--- src/rtl/mdr_ctrl_if.sv ---
// Signal bundle between the switch/button front end, the arithmetic core
// and the mdr_ctrl sequencer.
//
// Handshake semantics: there is no back-pressure on this bus. i_start,
// i_valid and i_done are single-cycle strobes; a strobe is consumed on the
// rising edge where it is high, provided the sequencer is in a state that
// accepts it, and is otherwise dropped. The sequencer's own o_core_start is
// a single-cycle strobe to the core. o_ready/o_wait_x/o_wait_y/o_busy/
// o_valid/o_error are level status flags that tell the producers which
// strobe is accepted next.
interface mdr_ctrl_if #(
    parameter int DW = 16
);
    logic              i_start;
    logic              i_valid;
    logic [DW-1:0]     i_data;
    logic [1:0]        i_op;
    logic              i_done;
    logic [2*DW-1:0]   i_result;
    logic [DW-1:0]     i_rem;

    logic [DW-1:0]     o_x;
    logic [DW-1:0]     o_y;
    logic [1:0]        o_op;
    logic              o_core_start;
    logic [2*DW-1:0]   o_result;
    logic [DW-1:0]     o_rem;
    logic              o_ready;
    logic              o_wait_x;
    logic              o_wait_y;
    logic              o_busy;
    logic              o_valid;
    logic              o_error;

    // Sequencer side
    modport slave (
        input  i_start, i_valid, i_data, i_op, i_done, i_result, i_rem,
        output o_x, o_y, o_op, o_core_start, o_result, o_rem,
        output o_ready, o_wait_x, o_wait_y, o_busy, o_valid, o_error
    );

    // Environment side (front end, core, testbench)
    modport master (
        output i_start, i_valid, i_data, i_op, i_done, i_result, i_rem,
        input  o_x, o_y, o_op, o_core_start, o_result, o_rem,
        input  o_ready, o_wait_x, o_wait_y, o_busy, o_valid, o_error
    );
endinterface

--- src/rtl/mdr_ctrl.sv ---
// Operand-collection and sequencing controller for a multiply / divide /
// square-root core. Latches X (with opcode) and Y from the switch stage,
// fires the core, waits for its done with a bounded timeout and holds the
// result (or an error) until the next start request.
module mdr_ctrl #(
    parameter int DW  = 16,
    parameter int TMO = 1023
) (
    input  logic        clk,
    input  logic        rst,
    mdr_ctrl_if.slave   bus,
    output logic [2:0]  dbg_state_o
);
    localparam int              CW    = $clog2(TMO + 1);
    localparam logic [CW-1:0]   TMO_C = CW'(TMO);

    localparam logic [1:0] OP_NONE = 2'b00;
    localparam logic [1:0] OP_DIV  = 2'b10;
    localparam logic [1:0] OP_SQRT = 2'b11;

    typedef enum logic [2:0] {
        IDLE   = 3'd0,
        WAIT_X = 3'd1,
        WAIT_Y = 3'd2,
        START  = 3'd3,
        BUSY   = 3'd4,
        DONE   = 3'd5,
        ERR    = 3'd6
    } state_e;

    state_e            state_q, state_d;
    logic [CW-1:0]     cnt_q, cnt_d;
    logic [DW-1:0]     x_q, x_d;
    logic [DW-1:0]     y_q, y_d;
    logic [1:0]        op_q, op_d;
    logic [2*DW-1:0]   result_q, result_d;
    logic [DW-1:0]     rem_q, rem_d;

    // State and datapath registers; reset aborts any operation at once
    always_ff @(posedge clk or negedge rst) begin
        if (!rst) begin
            state_q  <= IDLE;
            cnt_q    <= '0;
            x_q      <= '0;
            y_q      <= '0;
            op_q     <= '0;
            result_q <= '0;
            rem_q    <= '0;
        end else begin
            state_q  <= state_d;
            cnt_q    <= cnt_d;
            x_q      <= x_d;
            y_q      <= y_d;
            op_q     <= op_d;
            result_q <= result_d;
            rem_q    <= rem_d;
        end
    end

    // Next-state and datapath update; a start request from any waiting or
    // terminal state restarts the sequence with all operands/results zeroed
    always_comb begin
        state_d  = state_q;
        cnt_d    = cnt_q;
        x_d      = x_q;
        y_d      = y_q;
        op_d     = op_q;
        result_d = result_q;
        rem_d    = rem_q;

        case (state_q)
            IDLE: begin
                if (bus.i_start) begin
                    state_d = WAIT_X;
                end
            end

            WAIT_X: begin
                if (bus.i_start) begin
                    state_d  = WAIT_X;
                    x_d      = '0;
                    y_d      = '0;
                    op_d     = '0;
                    result_d = '0;
                    rem_d    = '0;
                end else if (bus.i_valid) begin
                    x_d  = bus.i_data;
                    op_d = bus.i_op;
                    if (bus.i_op == OP_NONE) begin
                        state_d = ERR;
                    end else if (bus.i_op == OP_SQRT) begin
                        // sqrt is unary: skip Y and present a clean zero
                        y_d     = '0;
                        state_d = START;
                    end else begin
                        state_d = WAIT_Y;
                    end
                end
            end

            WAIT_Y: begin
                if (bus.i_start) begin
                    state_d  = WAIT_X;
                    x_d      = '0;
                    y_d      = '0;
                    op_d     = '0;
                    result_d = '0;
                    rem_d    = '0;
                end else if (bus.i_valid) begin
                    y_d = bus.i_data;
                    if (op_q == OP_DIV && bus.i_data == '0) begin
                        state_d = ERR;
                    end else begin
                        state_d = START;
                    end
                end
            end

            START: begin
                cnt_d   = '0;
                state_d = BUSY;
            end

            BUSY: begin
                // done beats the timeout even on the final counted cycle
                if (bus.i_done) begin
                    result_d = bus.i_result;
                    rem_d    = (op_q == OP_DIV) ? bus.i_rem : '0;
                    state_d  = DONE;
                end else if (cnt_q == TMO_C) begin
                    state_d = ERR;
                end else begin
                    cnt_d = cnt_q + CW'(1);
                end
            end

            DONE, ERR: begin
                if (bus.i_start) begin
                    state_d  = WAIT_X;
                    x_d      = '0;
                    y_d      = '0;
                    op_d     = '0;
                    result_d = '0;
                    rem_d    = '0;
                end
            end

            default: begin
                state_d = IDLE;
            end
        endcase
    end

    // Moore status decode and registered data outputs
    assign bus.o_ready      = (state_q == IDLE);
    assign bus.o_wait_x     = (state_q == WAIT_X);
    assign bus.o_wait_y     = (state_q == WAIT_Y);
    assign bus.o_busy       = (state_q == START) || (state_q == BUSY);
    assign bus.o_core_start = (state_q == START);
    assign bus.o_valid      = (state_q == DONE);
    assign bus.o_error      = (state_q == ERR);

    assign bus.o_x      = x_q;
    assign bus.o_y      = y_q;
    assign bus.o_op     = op_q;
    assign bus.o_result = result_q;
    assign bus.o_rem    = rem_q;

    assign dbg_state_o  = state_q;
endmodule

--- src/flat_wrapper.sv ---
// flat-port wrapper written by rule: the top's interface ports become plain ports
module mdr_ctrl_flat 
#(
    parameter int DW  = 16,
    parameter int TMO = 1023
)
  (clk, rst, dbg_state_o, bus_i_start, bus_i_valid, bus_i_data, bus_i_op, bus_i_done, bus_i_result, bus_i_rem, bus_o_x, bus_o_y, bus_o_op, bus_o_core_start, bus_o_result, bus_o_rem, bus_o_ready, bus_o_wait_x, bus_o_wait_y, bus_o_busy, bus_o_valid, bus_o_error);
  mdr_ctrl_if #(.DW(DW)) bus_i ();
  input  logic clk;
  input  logic rst;
  output logic [2:0] dbg_state_o;
  input wire logic [$bits(bus_i.i_start)-1:0] bus_i_start;
  input wire logic [$bits(bus_i.i_valid)-1:0] bus_i_valid;
  input wire logic [$bits(bus_i.i_data)-1:0] bus_i_data;
  input wire logic [$bits(bus_i.i_op)-1:0] bus_i_op;
  input wire logic [$bits(bus_i.i_done)-1:0] bus_i_done;
  input wire logic [$bits(bus_i.i_result)-1:0] bus_i_result;
  input wire logic [$bits(bus_i.i_rem)-1:0] bus_i_rem;
  output wire logic [$bits(bus_i.o_x)-1:0] bus_o_x;
  output wire logic [$bits(bus_i.o_y)-1:0] bus_o_y;
  output wire logic [$bits(bus_i.o_op)-1:0] bus_o_op;
  output wire logic [$bits(bus_i.o_core_start)-1:0] bus_o_core_start;
  output wire logic [$bits(bus_i.o_result)-1:0] bus_o_result;
  output wire logic [$bits(bus_i.o_rem)-1:0] bus_o_rem;
  output wire logic [$bits(bus_i.o_ready)-1:0] bus_o_ready;
  output wire logic [$bits(bus_i.o_wait_x)-1:0] bus_o_wait_x;
  output wire logic [$bits(bus_i.o_wait_y)-1:0] bus_o_wait_y;
  output wire logic [$bits(bus_i.o_busy)-1:0] bus_o_busy;
  output wire logic [$bits(bus_i.o_valid)-1:0] bus_o_valid;
  output wire logic [$bits(bus_i.o_error)-1:0] bus_o_error;
  assign bus_i.i_start = bus_i_start;
  assign bus_i.i_valid = bus_i_valid;
  assign bus_i.i_data = bus_i_data;
  assign bus_i.i_op = bus_i_op;
  assign bus_i.i_done = bus_i_done;
  assign bus_i.i_result = bus_i_result;
  assign bus_i.i_rem = bus_i_rem;
  assign bus_o_x = bus_i.o_x;
  assign bus_o_y = bus_i.o_y;
  assign bus_o_op = bus_i.o_op;
  assign bus_o_core_start = bus_i.o_core_start;
  assign bus_o_result = bus_i.o_result;
  assign bus_o_rem = bus_i.o_rem;
  assign bus_o_ready = bus_i.o_ready;
  assign bus_o_wait_x = bus_i.o_wait_x;
  assign bus_o_wait_y = bus_i.o_wait_y;
  assign bus_o_busy = bus_i.o_busy;
  assign bus_o_valid = bus_i.o_valid;
  assign bus_o_error = bus_i.o_error;
  mdr_ctrl #(.DW(DW), .TMO(TMO)) u_core (.clk(clk), .rst(rst), .bus(bus_i), .dbg_state_o(dbg_state_o));
endmodule
--- config.mk ---
export PLATFORM = asap7
export DESIGN_NAME = mdr_ctrl_flat
export DESIGN_NICKNAME = d
export VERILOG_FILES = /design/src/rtl/mdr_ctrl_if.sv /design/src/rtl/mdr_ctrl.sv /design/src/flat_wrapper.sv
export SDC_FILE = /design/constraint.sdc
export NUM_CORES = 1
export LEC_CHECK = 0
export BUFFER_PORTS_ARGS = -buffer_cell BUFx2_ASAP7_75t_R
export CAP_MARGIN = 0
export CORE_MARGIN = 1
export CORE_UTILIZATION = 48
export CORNER = TC
export DETAILED_ROUTE_END_ITERATION = 12
export PLACE_DENSITY = 0.79
export SYNTH_ARGS = -nofsm -noshare
export SYNTH_HDL_FRONTEND = slang
export SYNTH_SLANG_ARGS = --single-unit
--- constraint.sdc ---
# times in ps, capacitances in fF
create_clock -name clk -period 275 [get_ports clk]
set_input_delay 82.5 -clock clk [delete_from_list [all_inputs] [get_ports clk]]
set_output_delay 82.5 -clock clk [all_outputs]
set_load 0.5 [all_outputs]
==> flow_metrics.py, run 1 <==
metrics = {
    "run_status": {
        "run_status": "complete, but fails checks",
        "violations": "negative setup slack",
    },
    "sta": {
        "finClkSkew_ps": 3.812,
        "rsz0062_at_grt": "true",
        "period_share_pct": 119.4,
        "maxSlewHeadroom_pct": 62.27,
        "fmax_ghz": 3.047,
        "fin_ws_ps": -53.24,
        "worstMarginPinSlew_ps": 120.7,
        "min_period_ps": 328.2,
        "drv_slew": 0,
        "setup_viol_count_final": 103,
        "hold_viol": 0,
    },
    "global_route": {
        "grt_pass1_vias": 5139,
        "grt_pass1_wl_um": 2591,
        "grt_usage_pct": 10.51,
        "grt_overflow": 0,
        "grt_max_degree": 49,
    },
    "yosys": {
        "synth_area_leaders": "DFFASRHQNx1, AND3x1, AO21x1, INVx1, BUFx2",
        "synth_warnings": 1,
        "avgSynthCellArea_sq_um": 0.1429,
        "synth_xor_area_share_pct": 0.2594,
        "ys_seq_area_share_pct": 53.39,
        "syn-cell-area_sq_um": 67.45,
        "synth_ff_type": "DFFASRHQNx1",
        "yosysTopAreaCell": "DFFASRHQNx1",
        "synth_comb_area_leader": "simple AND/OR/NAND/NOR gates",
        "synth_top_cell_area_share_pct": 53.39,
        "synth_cells": 472,
        "synth_compound_area_share_pct": 16.28,
        "post_synth_fa_ha_maj_area_fraction_pct": 0,
        "synthDistinctLibCells": 39,
        "synthSimpleGateAreaFrac_pct": 19.39,
        "ys_ff_latch": 95,
        "async_reset_ff_share_pct": 100.0,
    },
    "routing": {
        "routed-via-count": 5864,
        "routedWlPerCell_um": 1.987,
        "viasPerCell": 6.732,
        "drc": 0,
        "detail_route.iter0.violations": 163,
        "drt_wl_total_um": 1731,
        "drtAntennaViolNets": 0,
        "drtPass1Iterations": 4,
    },
    "finish": {
        "n_antenna_cell": 0,
        "fin_nets": 851,
        "area_growth_pct": 37.83,
        "drive_gt1_share_pct": 36.82,
        "fillCellCount": 677,
    },
    "pwr": {
        "p_leak_uw": 0.07687,
        "irDropWorstVdd_uv": 5584,
        "power_uw": 1521,
        "powerDensity_mw_per_mm2": 16360,
    },
    "setup_path": {
        "r2r-end": "u_core.bus.o_x[12]",
        "r2r_setup_slack_ps": -46,
        "critPathLaunchType": "flop",
        "critPathSlowestCell": "DFFASRHQNx1",
        "critPathLaunch": "u_core.dbg_state_o[2]",
        "cp-endpoint": "bus_o_busy",
        "worstPathMaxFanout": 2,
        "cp-end-kind": "output pin",
        "r2r_start": "u_core.dbg_state_o[2]",
        "critical_path_class": "flop to output pin",
        "ff2ff_path_depth": 9,
        "crit_chain": "INVx6, OR3x2, INVx2, OR2x2, BUFx3",
        "crit_required_ps": 193,
        "cp.arrival_ps": 246,
        "slowest_delay_ps": 82,
    },
    "placed_design": {
        "portBuffers": 162,
        "hpwl_um": 1214,
        "gp_congestion": 0.5970,
        "pre_cts_ws_ps": -13.32,
    },
    "flow_run": {
        "drv_cap": 0,
    },
    "clocking": {
        "cts_tree": "built",
        "clock_latency_ps": 65,
        "cts.path.max_buffers": 2,
        "numCtsBuffers": 9,
        "cts.clk_slew.worst_paths_ps": 27,
        "cts_root_buffer": "BUFx4",
        "clock-sinks": 95,
        "h-tree-depth": 3,
    },
    "floorplan": {
        "start_util_pct": 49.12,
        "dieHeight_um": 13.85,
        "rows": 43,
        "die_w_um": 13.85,
        "ioPinCount": 163,
        "core_area_sq_um": 137.3,
        "die_area_sq_um": 191.9,
    },
    "hold_path": {
        "hp-class": "primary input to asynchronous set/reset pin",
    },
}
## placed cells by master (no fill, tap or decap), types with 2 or more instances in the layout
master / netlist / layout
DFFASRHQNx1: 95 / 95
BUFx4: 0 / 9
AND2x2: 6 / 6
OR4x1: 6 / 6
INVx4: 0 / 2
OA21x2: 5 / 7
TIEHIx1: 1 / 95
BUFx3: 7 / 43
BUFx6f: 6 / 27
AO22x2: 1 / 2
AOI21x1: 3 / 3
AO21x2: 3 / 4
AO21x1: 85 / 85
INVx6: 1 / 3
AND3x2: 0 / 2
BUFx10: 0 / 3
NAND2x1: 2 / 2
NOR2x1: 2 / 2
OAI22x1: 2 / 2
OAI21x1: 8 / 8
OR5x1: 2 / 2
OR2x2: 6 / 6
INVx1: 87 / 87
OA211x2: 4 / 4
OR3x1: 11 / 11
AND3x1: 94 / 92
OR3x2: 2 / 2
BUFx2: 14 / 157
NAND2x2: 2 / 2
## worst max-delay path, delay by kind of cell (launching register included)
kind,cells,cell delay [ps]
simple gates,2,59
flops,1,82
buf+inv,3,39
## power breakdown
group          switching [uW]  internal [uW]  leakage [uW]
registers                33.6            402        0.0137
clock network             136            111       0.00233
logic                     420            418        0.0608
total                     590            931        0.0769
## Yosys cell counts, drive strengths merged, types with 3 or more instances
library cell  count
AND2              7
AND3             95
AO21             88
AOI21             3
BUF              29
DFFASRHQN        95
INV              91
NAND2             4
NOR2              3
OA21              5
OA211             4
OAI21             8
OR2               6
OR3              13
OR4               6
## repair_timing
action | in CTS | in global routing
endpoints found under the hold margin | 0 | 0
resized for setup | 22 | 24
gates cloned | 4 | 6
setup buffers | 13 | 8
hold buffers | 0 | 0
setup endpoints to repair | 28 | 102
pin swaps | 14 | 12
## cell type report
type	count	area [sq um]	area share, %
tie cells	95	4.155	4.470
well taps	86	2.508	2.698
multi-input cells	259	24.60	26.46
clock buffers	13	1.575	1.694
inverters	91	4.184	4.501
flip-flops and latches	95	36.01	38.74
repair buffers	229	19.65	21.14
clock inverters	3	0.2770	0.2980
## flip-flops by register name (all words and copies together) (netlist names)
signal	cells
u_core.bus.o_result	32
u_core.bus.o_rem	16
u_core.bus.o_x	16
u_core.bus.o_y	16
u_core.cnt_q	10
u_core.dbg_state_o	3
u_core.bus.o_op	2
## per-layer routing
metal	vias to the layer above	wire, um	GRT usage [%]
M4	97	311	3.960
M1	2082	-	-
M7	-	0	0
M2	3039	557	24.51
M3	646	780	19.42
M5	0	82	4.217
M6	0	0	0
## metrics by stage
stage / instance area [sq um] / hold WS, ps / TNS, ps / util (%) / cells
4_1_cts: 90.96 / 27.73 / -1436 / 66.25 / 858
3_3_place_gp: 87.00 / 57.08 / -29.72 / 63.36 / 825
5_1_grt: 92.96 / 25.45 / -2675 / 67.71 / 871
3_5_place_dp: 87.00 / 57.80 / -90.85 / 63.36 / 825
6_report: 92.96 / 27.93 / -2124 / 67.71 / 871
2_1_floorplan: 71.56 / 55.48 / 0 / - / 566
## worst min-delay path by stage
stage	startpoint	endpoint	slack [ps]	cells after the start
after floorplan	u_core.cnt_q[9]	u_core.cnt_q[9]	55	1
after global placement	u_core.cnt_q[9]	u_core.cnt_q[9]	57	1
after detailed placement	u_core.cnt_q[9]	u_core.cnt_q[9]	58	1
after CTS	rst	u_core.bus.o_result[28]	28	1
after global routing	rst	u_core.bus.o_result[28]	25	1
final	rst	u_core.bus.o_result[28]	28	1
## cells by family (layout without fill, tap and decap cells)
group / after synthesis / after routing
DFF: 95 / 95
other: 1 / 95
AOI/OAI and AO/OA: 115 / 118
buffers and inverters: 120 / 336
and+or+nand+nor: 140 / 140
xor gates and xnor gates: 1 / 1
Power figures use the tool's default switching activity.
==> inputs of run 2 (changes only) <==
CORE_UTILIZATION = 53   (was 48)
PLACE_DENSITY = 0.82   (was 0.79)
clock period = 320 ps   (was 275 ps; I/O delays follow)
==> flow_metrics.py, run 2 (synthesized netlist as in run 1, its figures left out) <==
metrics = {
    "sta": {
        "worstMarginPinSlew_ps": 174.6,
        "fin_ws_ps": -23.76,
        "period_share_pct": 107.4,
        "drv_slew": 0,
        "setup_viol_count_final": 7,
        "rsz0062_at_grt": "true",
        "finClkSkew_ps": 4.648,
        "maxSlewHeadroom_pct": 45.43,
        "min_period_ps": 343.8,
        "hold_viol": 0,
        "fmax_ghz": 2.909,
    },
    "clocking": {
        "clock_latency_ps": 66,
        "numCtsBuffers": 9,
        "cts.path.max_buffers": 2,
        "cts_root_buffer": "BUFx4",
        "h-tree-depth": 3,
        "clock-sinks": 95,
        "cts.clk_slew.worst_paths_ps": 28,
        "cts_tree": "built",
        "cts_hold_buf": 0,
    },
    "placed_design": {
        "portBuffers": 162,
        "hpwl_um": 1156,
        "place_inst": 795,
        "dpl-instance-area_sq_um": 84.26,
        "pre_cts_ws_ps": 16.33,
        "gp_congestion": 0.5795,
    },
    "floorplan": {
        "ioPinCount": 163,
        "rows": 41,
        "die_w_um": 13.28,
        "dieHeight_um": 13.28,
        "core_area_sq_um": 124.3,
        "die_area_sq_um": 176.4,
        "start_util_pct": 54.24,
    },
    "run_status": {
        "violations": "negative setup slack",
        "run_status": "complete, but fails checks",
    },
    "routing": {
        "drtPass1Iterations": 3,
        "routedWlPerCell_um": 1.959,
        "viasPerCell": 6.776,
        "drc": 0,
        "drtAntennaViolNets": 0,
        "drt_wl_total_um": 1616,
        "routed-via-count": 5590,
        "detail_route.iter0.violations": 189,
    },
    "finish": {
        "fin_area_sq_um": 88.44,
        "drive_gt1_share_pct": 32.84,
        "final_common_cell": "BUFx2",
        "fin_nets": 809,
        "largest_reg_flops": 32,
        "area_growth_pct": 31.13,
        "layout_common_cells": "BUFx2, DFFASRHQNx1, TIEHIx1",
        "fillCellCount": 632,
        "final_cells": 825,
        "n_antenna_cell": 0,
    },
    "setup_path": {
        "critical_path_class": "flop to output pin",
        "worst-path-buf-inv": 3,
        "r2r_setup_slack_ps": 9,
        "cp_top_family": "flip-flops",
        "cp.arrival_ps": 248,
        "crit_chain": "BUFx3, OR3x2, INVx2, OR2x2, BUFx3",
        "crit_required_ps": 224,
        "slowest_delay_ps": 69,
        "critPathLaunchType": "flop",
        "worstPathMaxFanout": 2,
        "critPathSlowestCell": "DFFASRHQNx1",
        "cp-end-kind": "output pin",
        "crit_top_cell": "BUFx3",
    },
    "global_route": {
        "grt_overflow": 0,
        "grt_usage_pct": 11.06,
        "grt_pass1_wl_um": 2528,
        "grt_max_degree": 96,
        "grt_pass1_vias": 5088,
    },
    "hold_path": {
        "hp-class": "primary input to asynchronous set/reset pin",
    },
    "pwr": {
        "powerDensity_mw_per_mm2": 13750,
        "p_leak_uw": 0.06982,
        "irDropWorstVdd_uv": 7914,
    },
    "flow_run": {
        "drv_cap": 0,
    },
}
[run 2: cell count changes in the layout (fill, tap and decap cells not counted), moves of 2 or more]
cell	delta
BUFx3	-20
BUFx6f	-19
BUFx10	+3
AND3x2	-2
OA21x2	-2
[run 2: where the power goes]
| group | switching [uW] | leakage (uW) | internal, uW | total (uW) |
|---|---|---|---|---|
| Clock | 118 | 0.00277 | 117 | 235 |
| Sequential | 30.5 | 0.0137 | 346 | 376 |
| Combinational | 328 | 0.0533 | 277 | 605 |
[run 2: worst paths after layout]
check,start,end,cells past startpoint
min in group clk,bus_i_rem[4],u_core.bus.o_rem[4],3
worst max register to register,u_core.dbg_state_o[2],u_core.cnt_q[6],7
worst min-delay path,rst,u_core.bus.o_result[18],2
worst min register to register,u_core.cnt_q[9],u_core.cnt_q[9],1
max in group asynchronous,rst,u_core.bus.o_y[0],2
worst max-delay path,u_core.dbg_state_o[1],bus_o_busy,5
[run 2: timing repair]
| action | in CTS | in global routing |
|---|---|---|
| resized for setup | 11 | 12 |
| endpoints found under the setup margin | 8 | 7 |
| cloned | 0 | 0 |
| setup buffers | 11 | 3 |
| pin swaps | 3 | 1 |
[run 2: per-layer routing]
layer  track usage, %  vias to the layer above  wire, um
M1                  -                     1993         -
M2              25.13                     2977       536
M3              21.08                      520       759
M4              3.782                      100       222
M5              5.102                        0        97
M6                  0                        0         0
M7                  0                        -         0
[run 2: layout make-up]
cell class / count / area, sq um / area share (%)
Sequential cell: 95 / 36.01 / 40.72
Tap cell: 82 / 2.391 / 2.704
Inverter: 91 / 4.214 / 4.764
Timing Repair Buffer: 190 / 15.22 / 17.21
Multi-Input combinational cell: 256 / 24.35 / 27.53
Clock buffer: 14 / 1.910 / 2.160
Tie cell: 95 / 4.155 / 4.698
Clock inverter: 2 / 0.1895 / 0.2143
[run 2: worst reg2reg max path, stage by stage (launching register included)]
cell and delay [ps]:
DFFASRHQNx1 84, BUFx6f 33, BUFx3 21, BUFx3 20
OR3x1 36, OA21x2 49, OAI21x1 21, OA211x2 29
[run 2: through the flow]
step	power [uW]	setup TNS (ps)	hold slack, ps	utilization, %
after floorplan	793.7	0	55.48	-
after global placement	913.5	0	56.66	67.77
after detailed placement	922.2	0	59.21	67.77
after CTS	1193	-91.79	48.71	70.65
after global routing	1259	-174.2	39.67	71.13
final	1216	-110.1	37.91	71.13
==> inputs of run 3 (changes only) <==
CTS_BUF_LIST = BUFx4_ASAP7_75t_R BUFx8_ASAP7_75t_R BUFx16f_ASAP7_75t_R   (was unset)
==> flow_metrics.py, run 3 (synthesized netlist as in run 1, its figures left out) <==
metrics = {
    "run_status": {
        "run_status": "complete, but fails checks",
        "violations": "negative setup slack",
    },
    "pwr": {
        "power_uw": 1166,
        "irDropWorstVdd_uv": 7584,
        "powerDensity_mw_per_mm2": 13270,
        "p_leak_uw": 0.06872,
    },
    "sta": {
        "setup_viol_count_final": 7,
        "drv_slew": 0,
        "worstMarginPinSlew_ps": 184.1,
        "min_period_ps": 343.9,
        "rsz0062_at_grt": "true",
        "fmax_ghz": 2.908,
        "whs_ps": 38.79,
        "fin_ws_ps": -23.87,
        "period_share_pct": 107.5,
        "maxSlewHeadroom_pct": 42.47,
        "hold_viol": 0,
        "finClkSkew_ps": 5.025,
    },
    "setup_path": {
        "crit_required_ps": 224,
        "worstPathMaxFanout": 2,
        "cp-endpoint": "bus_o_busy",
        "ff2ff_path_depth": 7,
        "r2r-end": "u_core.cnt_q[6]",
        "cp-end-kind": "output pin",
        "critical_path_class": "flop to output pin",
        "critPathLaunchType": "flop",
        "r2r_setup_slack_ps": 9,
        "r2r_start": "u_core.dbg_state_o[2]",
        "cp.arrival_ps": 248,
        "critPathLaunch": "u_core.dbg_state_o[1]",
    },
    "floorplan": {
        "start_util_pct": 54.24,
        "ioPinCount": 163,
        "die_area_sq_um": 176.4,
        "core_area_sq_um": 124.3,
        "die_w_um": 13.28,
        "rows": 41,
        "dieHeight_um": 13.28,
    },
    "global_route": {
        "grt_pass1_vias": 5079,
        "grt_pass1_wl_um": 2530,
        "grt_max_degree": 96,
        "grt_usage_pct": 11.07,
        "grt_overflow": 0,
    },
    "clocking": {
        "clock-sinks": 95,
        "cts_root_buffer": "BUFx4",
        "h-tree-depth": 3,
        "numCtsBuffers": 9,
        "cts_tree": "built",
        "cts.path.max_buffers": 2,
        "cts.clk_slew.worst_paths_ps": 28,
        "clock_latency_ps": 66,
    },
    "finish": {
        "area_growth_pct": 30.22,
        "drive_gt1_share_pct": 32.84,
        "n_antenna_cell": 0,
        "fin_nets": 809,
        "largest_reg_flops": 32,
        "fin_util_pct": 70.64,
        "final_common_cell": "BUFx2",
        "layout_common_cells": "BUFx2, DFFASRHQNx1, TIEHIx1",
        "fin_area_sq_um": 87.83,
    },
    "routing": {
        "drc": 0,
        "detail_route.iter0.violations": 183,
        "drt_wl_total_um": 1611,
        "drtPass1Iterations": 4,
        "viasPerCell": 6.784,
        "routed-via-count": 5597,
        "drtAntennaViolNets": 0,
        "routedWlPerCell_um": 1.953,
    },
    "placed_design": {
        "hpwl_um": 1156,
        "portBuffers": 162,
        "gp_congestion": 0.5795,
        "dpl-instance-area_sq_um": 84.26,
    },
    "flow_run": {
        "drv_cap": 0,
    },
    "hold_path": {
        "hp-class": "primary input to asynchronous set/reset pin",
    },
}
==> run 3: through the flow <==
step / setup slack, ps / instances / setup TNS, ps
finish: -23.87 / 825 / -111.3
global route: -32.34 / 825 / -175.2
CTS: -21.54 / 822 / -92.53
detailed placement: 16.33 / 795 / 0
global placement: 20.29 / 795 / 0
floorplan: 33.06 / 566 / 0
==> run 3: critical path: stages (launching register included) <==
cell         delay (ps)
DFFASRHQNx1          69
BUFx3                26
OR3x2                37
INVx2                11
OR2x2                22
BUFx3                17
==> run 3: worst min-delay path by stage <==
stage / cells past startpoint / end / slack [ps] / from
4_1_cts: 2 / u_core.bus.o_result[18] / 49 / rst
5_1_grt: 2 / u_core.bus.o_result[17] / 40 / rst
6_report: 2 / u_core.bus.o_result[18] / 39 / rst
3_3_place_gp: 1 / u_core.cnt_q[9] / 57 / u_core.cnt_q[9]
3_5_place_dp: 1 / u_core.cnt_q[9] / 59 / u_core.cnt_q[9]
2_1_floorplan: 1 / u_core.cnt_q[9] / 55 / u_core.cnt_q[9]
==> run 3: area by class of cell <==
type,instances,area [sq um]
inverter,91,4.214
multi-input combinational,256,24.35
fill,637,36.51
tap,82,2.391
clock inverter,6,0.4228
timing repair buffer,190,15.19
sequential,95,36.01
tie,95,4.155
clock buffer,10,1.094
==> run 3: repair_timing <==
item                                    CTS  global route
setup buffers                            11             3
pin swaps                                 3             1
gates resized for setup                  11            11
hold buffers                              0             0
endpoints found under the hold margin     0             0
endpoints found under the setup margin    8             7
==> run 3: layer usage <==
| layer | up-vias | global-route usage (%) | routed length (um) |
|---|---|---|---|
| M1 | 1993 | - | - |
| M2 | 2977 | 25.21 | 534 |
| M3 | 527 | 21.05 | 756 |
| M4 | 100 | 3.782 | 223 |
| M5 | 0 | 5.125 | 97 |
| M6 | 0 | 0 | 0 |
| M7 | - | 0 | 0 |
==> run 3: report_power, final <==
part | internal (uW) | switching (uW) | leakage [uW]
combinational | 276 | 327 | 0.0532
sequential | 346 | 30.5 | 0.0137
clock | 67.9 | 119 | 0.00175
